$ cat config.mk
export PLATFORM = asap7
export DESIGN_NAME = control_seq
export DESIGN_NICKNAME = d
export VERILOG_FILES = /design/src/rtl/control_seq.sv
export SDC_FILE = /design/constraint.sdc
export NUM_CORES = 1
export LEC_CHECK = 0
export BUFFER_PORTS_ARGS = -buffer_cell BUFx2_ASAP7_75t_R
export CORE_UTILIZATION = 45
export CORNER = BC
export CTS_CLUSTER_DIAMETER = 20
export CTS_CLUSTER_SIZE = 40
export DETAILED_ROUTE_END_ITERATION = 16
export PLACE_DENSITY = 0.7
export SYNTH_ARGS = -nofsm -noshare
export SYNTH_HDL_FRONTEND = slang
export SYNTH_SLANG_ARGS = --single-unit
export TNS_END_PERCENT = 50
$ cat constraint.sdc
# times in ps, capacitances in fF
create_clock -name clock -period 261 [get_ports clock]
set_input_delay 39.15 -clock clock [delete_from_list [all_inputs] [get_ports clock]]
set_output_delay 39.15 -clock clock [all_outputs]
set_load 1 [all_outputs]
$ cat src/rtl/control_seq.sv
// Microcoded-style control sequencer: fetch, decode and per-opcode
// execute steps driving a 24-bit control word for the datapath.
module control_seq #(
  parameter int MD_CYCLES   = 4,
  parameter int MEM_TIMEOUT = 15,
  parameter int CNT_W       = 8
) (
  input  logic        clock,
  input  logic        reset,
  input  logic        run,
  input  logic [31:0] ir,
  input  logic        mem_ready,
  input  logic        con_ff,
  output logic [23:0] ctl,
  output logic [4:0]  alu_op,
  output logic        halted,
  output logic        fault
);

  localparam int unsigned B_PCO    = 0;
  localparam int unsigned B_PCI    = 1;
  localparam int unsigned B_PC_INC = 2;
  localparam int unsigned B_MARI   = 3;
  localparam int unsigned B_MDRI   = 4;
  localparam int unsigned B_MDRO   = 5;
  localparam int unsigned B_IRI    = 6;
  localparam int unsigned B_MEM_RD = 7;
  localparam int unsigned B_MEM_WR = 8;
  localparam int unsigned B_GRA    = 9;
  localparam int unsigned B_GRB    = 10;
  localparam int unsigned B_GRC    = 11;
  localparam int unsigned B_RIN    = 12;
  localparam int unsigned B_ROUT   = 13;
  localparam int unsigned B_BAOUT  = 14;
  localparam int unsigned B_RYI    = 15;
  localparam int unsigned B_RZI    = 16;
  localparam int unsigned B_RZLO   = 17;
  localparam int unsigned B_RZHO   = 18;
  localparam int unsigned B_HII    = 19;
  localparam int unsigned B_LOI    = 20;
  localparam int unsigned B_CSIGNO = 21;
  localparam int unsigned B_CON_IN = 22;
  localparam int unsigned B_ALU_GO = 23;

  localparam logic [4:0] OP_LD   = 5'b00000;
  localparam logic [4:0] OP_ST   = 5'b00010;
  localparam logic [4:0] OP_MUL  = 5'b01111;
  localparam logic [4:0] OP_DIV  = 5'b10000;
  localparam logic [4:0] OP_BR   = 5'b10010;
  localparam logic [4:0] OP_NOP  = 5'b11010;
  localparam logic [4:0] OP_HALT = 5'b11011;

  typedef enum logic [4:0] {
    S_RESET, S_FETCH0, S_FETCH1, S_FETCH2, S_DECODE,
    S_A3, S_A4, S_A5,
    S_M3, S_M4, S_MW, S_M5, S_M6,
    S_L3, S_L4, S_L5, S_L6, S_L7,
    S_S3, S_S4, S_S5, S_S6, S_S7,
    S_B3, S_B4, S_B5, S_B6,
    S_HALT, S_FAULT
  } state_t;

  state_t     state_q, state_d;
  logic [CNT_W-1:0] cnt_q, cnt_d;
  logic [4:0] alu_op_q, alu_op_d;

  logic [4:0] opc;
  logic       is_alu;
  logic       mem_to;
  logic       md_done;
  logic       unused_ir;

  assign opc       = ir[31:27];
  assign unused_ir = ^ir[26:0];
  assign is_alu    = (opc >= 5'b00101) && (opc <= 5'b01011);
  assign mem_to    = (cnt_q == CNT_W'(MEM_TIMEOUT - 1));
  assign md_done   = (cnt_q == CNT_W'(MD_CYCLES - 1));

  always_ff @(posedge clock or negedge reset) begin
    if (!reset) begin
      state_q  <= S_RESET;
      cnt_q    <= '0;
      alu_op_q <= '0;
    end else begin
      state_q  <= state_d;
      cnt_q    <= cnt_d;
      alu_op_q <= alu_op_d;
    end
  end

  always_comb begin
    state_d  = state_q;
    cnt_d    = '0;
    alu_op_d = alu_op_q;
    ctl      = '0;
    unique case (state_q)
      S_RESET: state_d = S_FETCH0;
      S_FETCH0: begin
        ctl[B_PCO]    = 1'b1;
        ctl[B_MARI]   = 1'b1;
        ctl[B_PC_INC] = 1'b1;
        if (run) state_d = S_FETCH1;
      end
      S_FETCH1: begin
        ctl[B_MEM_RD] = 1'b1;
        if (mem_ready) begin
          ctl[B_MDRI] = 1'b1;
          state_d     = S_FETCH2;
        end else if (mem_to) begin
          state_d = S_FAULT;
        end else begin
          cnt_d = cnt_q + 1'b1;
        end
      end
      S_FETCH2: begin
        ctl[B_MDRO] = 1'b1;
        ctl[B_IRI]  = 1'b1;
        state_d     = S_DECODE;
      end
      S_DECODE: begin
        alu_op_d = opc;
        unique case (1'b1)
          is_alu:                          state_d = S_A3;
          (opc == OP_MUL || opc == OP_DIV): state_d = S_M3;
          (opc == OP_LD):                  state_d = S_L3;
          (opc == OP_ST):                  state_d = S_S3;
          (opc == OP_BR):                  state_d = S_B3;
          (opc == OP_NOP):                 state_d = S_FETCH0;
          (opc == OP_HALT):                state_d = S_HALT;
          default:                         state_d = S_FAULT;
        endcase
      end
      S_A3: begin
        ctl[B_GRB]  = 1'b1;
        ctl[B_ROUT] = 1'b1;
        ctl[B_RYI]  = 1'b1;
        state_d     = S_A4;
      end
      S_A4: begin
        ctl[B_GRC]    = 1'b1;
        ctl[B_ROUT]   = 1'b1;
        ctl[B_RZI]    = 1'b1;
        ctl[B_ALU_GO] = 1'b1;
        state_d       = S_A5;
      end
      S_A5: begin
        ctl[B_RZLO] = 1'b1;
        ctl[B_GRA]  = 1'b1;
        ctl[B_RIN]  = 1'b1;
        state_d     = S_FETCH0;
      end
      S_M3: begin
        ctl[B_GRA]  = 1'b1;
        ctl[B_ROUT] = 1'b1;
        ctl[B_RYI]  = 1'b1;
        state_d     = S_M4;
      end
      S_M4: begin
        ctl[B_GRB]    = 1'b1;
        ctl[B_ROUT]   = 1'b1;
        ctl[B_RZI]    = 1'b1;
        ctl[B_ALU_GO] = 1'b1;
        state_d       = S_MW;
      end
      // Idle while the datapath grinds through mul/div
      S_MW: begin
        if (md_done) state_d = S_M5;
        else         cnt_d   = cnt_q + 1'b1;
      end
      S_M5: begin
        ctl[B_RZLO] = 1'b1;
        ctl[B_LOI]  = 1'b1;
        state_d     = S_M6;
      end
      S_M6: begin
        ctl[B_RZHO] = 1'b1;
        ctl[B_HII]  = 1'b1;
        state_d     = S_FETCH0;
      end
      S_L3, S_S3: begin
        ctl[B_GRB]   = 1'b1;
        ctl[B_BAOUT] = 1'b1;
        ctl[B_RYI]   = 1'b1;
        state_d      = (state_q == S_L3) ? S_L4 : S_S4;
      end
      S_L4, S_S4: begin
        ctl[B_CSIGNO] = 1'b1;
        ctl[B_RZI]    = 1'b1;
        state_d       = (state_q == S_L4) ? S_L5 : S_S5;
      end
      S_L5, S_S5: begin
        ctl[B_RZLO] = 1'b1;
        ctl[B_MARI] = 1'b1;
        state_d     = (state_q == S_L5) ? S_L6 : S_S6;
      end
      S_L6: begin
        ctl[B_MEM_RD] = 1'b1;
        if (mem_ready) begin
          ctl[B_MDRI] = 1'b1;
          state_d     = S_L7;
        end else if (mem_to) begin
          state_d = S_FAULT;
        end else begin
          cnt_d = cnt_q + 1'b1;
        end
      end
      S_L7: begin
        ctl[B_MDRO] = 1'b1;
        ctl[B_GRA]  = 1'b1;
        ctl[B_RIN]  = 1'b1;
        state_d     = S_FETCH0;
      end
      S_S6: begin
        ctl[B_GRA]  = 1'b1;
        ctl[B_ROUT] = 1'b1;
        ctl[B_MDRI] = 1'b1;
        state_d     = S_S7;
      end
      S_S7: begin
        ctl[B_MEM_WR] = 1'b1;
        if (mem_ready)   state_d = S_FETCH0;
        else if (mem_to) state_d = S_FAULT;
        else             cnt_d   = cnt_q + 1'b1;
      end
      S_B3: begin
        ctl[B_GRA]    = 1'b1;
        ctl[B_ROUT]   = 1'b1;
        ctl[B_CON_IN] = 1'b1;
        state_d       = S_B4;
      end
      S_B4: begin
        ctl[B_PCO] = 1'b1;
        ctl[B_RYI] = 1'b1;
        state_d    = S_B5;
      end
      S_B5: begin
        ctl[B_CSIGNO] = 1'b1;
        ctl[B_RZI]    = 1'b1;
        state_d       = S_B6;
      end
      S_B6: begin
        ctl[B_RZLO] = 1'b1;
        ctl[B_PCI]  = con_ff;
        state_d     = S_FETCH0;
      end
      S_HALT:  state_d = S_HALT;
      S_FAULT: state_d = S_FAULT;
      default: state_d = S_FAULT;
    endcase
  end

  assign alu_op = alu_op_q;
  assign halted = (state_q == S_HALT);
  assign fault  = (state_q == S_FAULT);

endmodule

-- Word-level counts from Yosys, hierarchy flattened
Index checks and enable logic that the tools add are counted.
- $add $sub $neg: 1
- multiply operators: 0
- divide/modulo/power cells: 0
- $lt $le $gt $ge: 2
- eq/ne operators: 38
- shifts and indexed selects: 0
- multiplexer cells: 39
- bitwise operators: 0
- reductions and logical operators: 23
- operators by type and width (kind ; number):
    5-bit case mux with 21 select lines ; 1
    5-bit == test (second input constant) ; 17
    5-bit by 4-bit == test with 1-bit output (second input constant) ; 9
    5-bit 2-to-1 mux ; 8
    5-bit case mux with 7 select lines ; 1
    5-bit OR reduction ; 5
    8-bit 2-to-1 mux ; 3
    1-bit 2-to-1 mux ; 22
    5-bit by 3-bit == test with 1-bit output (second input constant) ; 4
    8-bit case mux with 2 select lines ; 1
    2-bit OR reduction ; 8
    5-bit by 2-bit == test with 1-bit output (second input constant) ; 3
    5-bit logical NOT ; 2
    3-bit OR reduction ; 3
    8-bit by 1-bit adder with 8-bit output (second input constant) ; 1
    8-bit by 2-bit == test with 1-bit output (second input constant) ; 1
    8-bit by 4-bit == test with 1-bit output (second input constant) ; 1
    6-bit OR reduction ; 1
    5-bit by 1-bit == test with 1-bit output (second input constant) ; 1
    5-bit by 3-bit >= comparator with 1-bit output (second input constant) ; 1
    5-bit by 4-bit <= comparator with 1-bit output (second input constant) ; 1
    2-bit inequality test (second input constant) ; 2
    4-bit OR reduction ; 1
    3-bit 2-to-1 mux ; 1
    other kinds (5) ; 5
- flip-flop bits (word level): 18
- latch bits: 0
- bits in writable memories: 0
- bits in read-only memories: 0
- bits of input ports: 37
- output and inout port bits: 31
- logic and storage cells: 106
- memories: 0

-- Depth between registers and ports, before layout
- depth after elaboration: 4
- depth in mapped cells: 7
- gate-level depth less buffers: 5

-- Least setup slack after synthesis
OpenSTA, ideal clock, no wires.
- path kind: register -> output
- start point: register state_q[1]
- end point: output ctl[16]
- arrival time: 168.7 ps
- path slack: 53.2 ps
- stages on the path, launching flop included: 7
- path through: DFFASRHQNx1 -> BUFx2 -> OR2x2 -> OR3x1 -> AO21x1 -> OA211x2 -> INVx1
- longest elaborated chain between the ends: 3
- elaborated cells on any way between the ends: 7
- RTL lines (element ; line ; text):
    start: declaration ; 63 ; state_t state_q, state_d;
    start signal: assignment ; 85 ; state_q <= state_d;
    5-bit by 4-bit == test with 1-bit output, or another cell as far along ; 96 ; unique case (state_q)
    5-bit OR reduction (no source line) * ; n/a ;
    1-bit 2-to-1 mux * ; 96 ;
    end: declaration ; 14 ; output logic [23:0] ctl,
Mark *: on every way between the ends. The rest lies on a longest branch, timed or not.

-- Worst setup path in the final report
- start point: register state_q[2]
- end point: output ctl[15]
Same word-level chain as after synthesis.

==> flow_metrics.env <==
export IMPL_yosysSeqAreaShare=0.2399
export IMPL_die_w_um=9.950
export IMPL_syn_to_final_growth_pct=16.55
export IMPL_synth_ff_type="DFFASRHQNx1"
export IMPL_grt_pass1_wl_mm=1.031
export IMPL_vias=2488
export IMPL_wl_per_cell_um=1.825
export IMPL_cts_setup_buffers=0
export IMPL_required_ps=222
export IMPL_grt_pass1_vias=2218
export IMPL_slowest_delay_ps=62
export IMPL_finClkSkew_ps=2.693
export IMPL_n_antenna_cell=0
export IMPL_cp_slowest_cell="DFFASRHQNx1"
export IMPL_ys_ff_latch=18
export IMPL_path_max_fanout=10
export IMPL_maxSlewHeadroom=0.8151
export IMPL_fin_area_um2=33.15
export IMPL_end_kind="primary output"
export IMPL_synth_top_area_frac=0.2399
export IMPL_clk_pin_slew_ps=21
export IMPL_status="finished, final reports clean"
export IMPL_final_common_cell="BUFx2"
export IMPL_power_density_nw_per_um2=28100
export IMPL_fmax_mhz=3910
export IMPL_htreeDepth=1
export IMPL_syn_inst=239
export IMPL_max_cap_violations=0
export IMPL_io_pins=68
export IMPL_cts_resized=0
export IMPL_finalCriticalPeriod_ps=255.7
export IMPL_min_path_type="input pin to asynchronous set/reset pin"
export IMPL_grt_start_max_net_pins=27
export IMPL_setup_tns_ps=0
export IMPL_cts_made_buffers=3
export IMPL_syn_area_um2=28.45
export IMPL_synth_avg_cell_area_um2=0.1190
export IMPL_worstMarginPinSlew_ps=59.17
export IMPL_grt_setup_unrepaired="no"
export IMPL_port_buffers=40
export IMPL_place_area_um2=32.76
export IMPL_clock_sinks=18
export IMPL_cp_common_cell="AO21x1"
export IMPL_cts_tree="done"
export IMPL_setup_viol=0
export IMPL_synthTopCellsByArea="DFFASRHQNx1 24%, AO21x1 8.3%, AND2x2 6.8%, AND3x1 6.8%, NOR2x1 3.7%"
export IMPL_cp_top_family="flip-flops"
export IMPL_routed_wl_um=637
export IMPL_ant_nets=0
export IMPL_grt_overflow_total=0
export IMPL_grt_usage=0.07879
export IMPL_crit_buf_inv=3
export IMPL_start_kind="flip-flop"
export IMPL_cts_hold_buffers=0
export IMPL_synth_distinct_cells=41
export IMPL_slew_violations=0
export IMPL_async_flop_share=1.000
export IMPL_cts_path_max_buffers=2
export IMPL_final_cell_mix="43 x BUFx2, 27 x AO21x1, 22 x AND2x2, 22 x AND3x1"
export IMPL_crit_type="flip-flop to primary output"
export IMPL_clk_insertion_delay_late_ps=32
export IMPL_start_util=0.4608
export IMPL_drtIter0Drc=27
export IMPL_path_cells="BUFx3 > INVx2 > AND2x2 > AO21x1 > AO21x1 > BUFx2"
export IMPL_post_route_period_util=0.9798
export IMPL_vdd_drop_max_v=0.004981
export IMPL_die_area_um2=99.00
export IMPL_final_nets=330
export IMPL_report_power_total_uw=931.6
export IMPL_setup_ws_ps=5.272
export IMPL_drt_first_pass_iters=4
export IMPL_place_ws_ps=34.96
export IMPL_dpl_hpwl_um=497.6
export IMPL_post_route_util=0.5371
export IMPL_hold_violations=0
export IMPL_viasPerCell=7.129
export IMPL_drive_gt1_frac=0.3883
export IMPL_power_leakage_uw=0.01900
export IMPL_root_buffer="BUFx2"
export IMPL_arrival_ps=217
export IMPL_rows=29
export IMPL_core_area_um2=61.73
export IMPL_synth_top_area_cell="DFFASRHQNx1"
export IMPL_die_h_um=9.950
export IMPL_yosys_warnings=1
export IMPL_drc=0
export IMPL_gp_congestion=0.5881
==> cells in the mapped netlist (2+ instances only) <==
master       number
AO22x1            3
AND3x1           22
BUFx3             5
OA31x2            2
OA21x2            8
OR4x1             4
XOR2x1            2
NAND2x1          11
AO21x1           27
DFFASRHQNx1      18
OR5x1             2
INVx2             3
XOR2x2            4
AND4x1            9
OA211x2           5
INVx1            18
NOR2x1           12
AND2x2           22
AO32x1            8
OR2x2             7
BUFx6f            5
OAI21x1           7
BUFx2             8
AO221x1           3
OR3x1             8
==> power breakdown <==
part           internal (µW)  leakage, µW  total, µW  switching [µW]
logic                    352       0.0169        728             376
registers                128      0.00194        158            30.3
clock network           15.7     0.000130       44.9            29.1
total                    496       0.0190        932             436
==> final cells by class <==
type | count | area (µm²)
clock buffers | 3 | 0.2187
fillers | 382 | 28.58
inverters | 21 | 0.9623
multi-input cells | 179 | 18.65
flip-flops and latches | 18 | 6.823
well taps | 58 | 1.691
tie cells | 18 | 0.7873
repair buffers | 52 | 4.024
==> cells by family after synthesis <==
group	count (synthesis)	synth area share
AND/OR/NAND/NOR	104	0.3470
AO/OA/AOI/OAI	68	0.2691
buffers and inverters	41	0.1030
flip-flops	18	0.2399
XOR/XNOR	6	0.03485
adder cells (fa/ha/maj)	1	0.004613
other	1	0.001538
==> path summary, 6_finish.rpt <==
kind                                 start         end  slack (ps)  cells past startpoint
worst min-delay path                 reset    cnt_q[6]           9                      1
max in group asynchronous            reset    cnt_q[2]         236                      1
min in group clock                  ir[29]   alu_op[2]          36                      3
worst min register to register   alu_op[4]   alu_op[4]          48                      2
worst max register to register  state_q[2]  state_q[0]          34                      6
worst max-delay path            state_q[2]     ctl[15]           5                      6
==> layer usage <==
metal / wire length [µm] / vias up / track usage
M1: - / 936 / -
M2: 230 / 1315 / 0.1886
M3: 312 / 212 / 0.1565
M4: 75 / 25 / 0.02192
M5: 19 / 0 / 0.01467
M6: 0 / 0 / 0
M7: 0 / - / 0
==> registers in the layout (all words and copies together) (netlist names) <==
signal / count
alu_op: 5
cnt_q: 8
state_q: 5
==> stage by stage <==
stage | hold WS, ps | instances
after floorplan | 22.25 | 256
after global placement | 46.83 | 344
after detailed placement | 47.00 | 344
after CTS | 11.51 | 347
after global routing | 10.13 | 349
final | 8.879 | 349
==> worst reg2reg max path: stages (launching register included) <==
cell and delay (ps):
DFFASRHQNx1 63, BUFx3 29, INVx2 20, AND3x2 39
AND4x1 25, AO221x1 17, OA31x2 21
No activity file was read; power rests on OpenSTA's default activity.
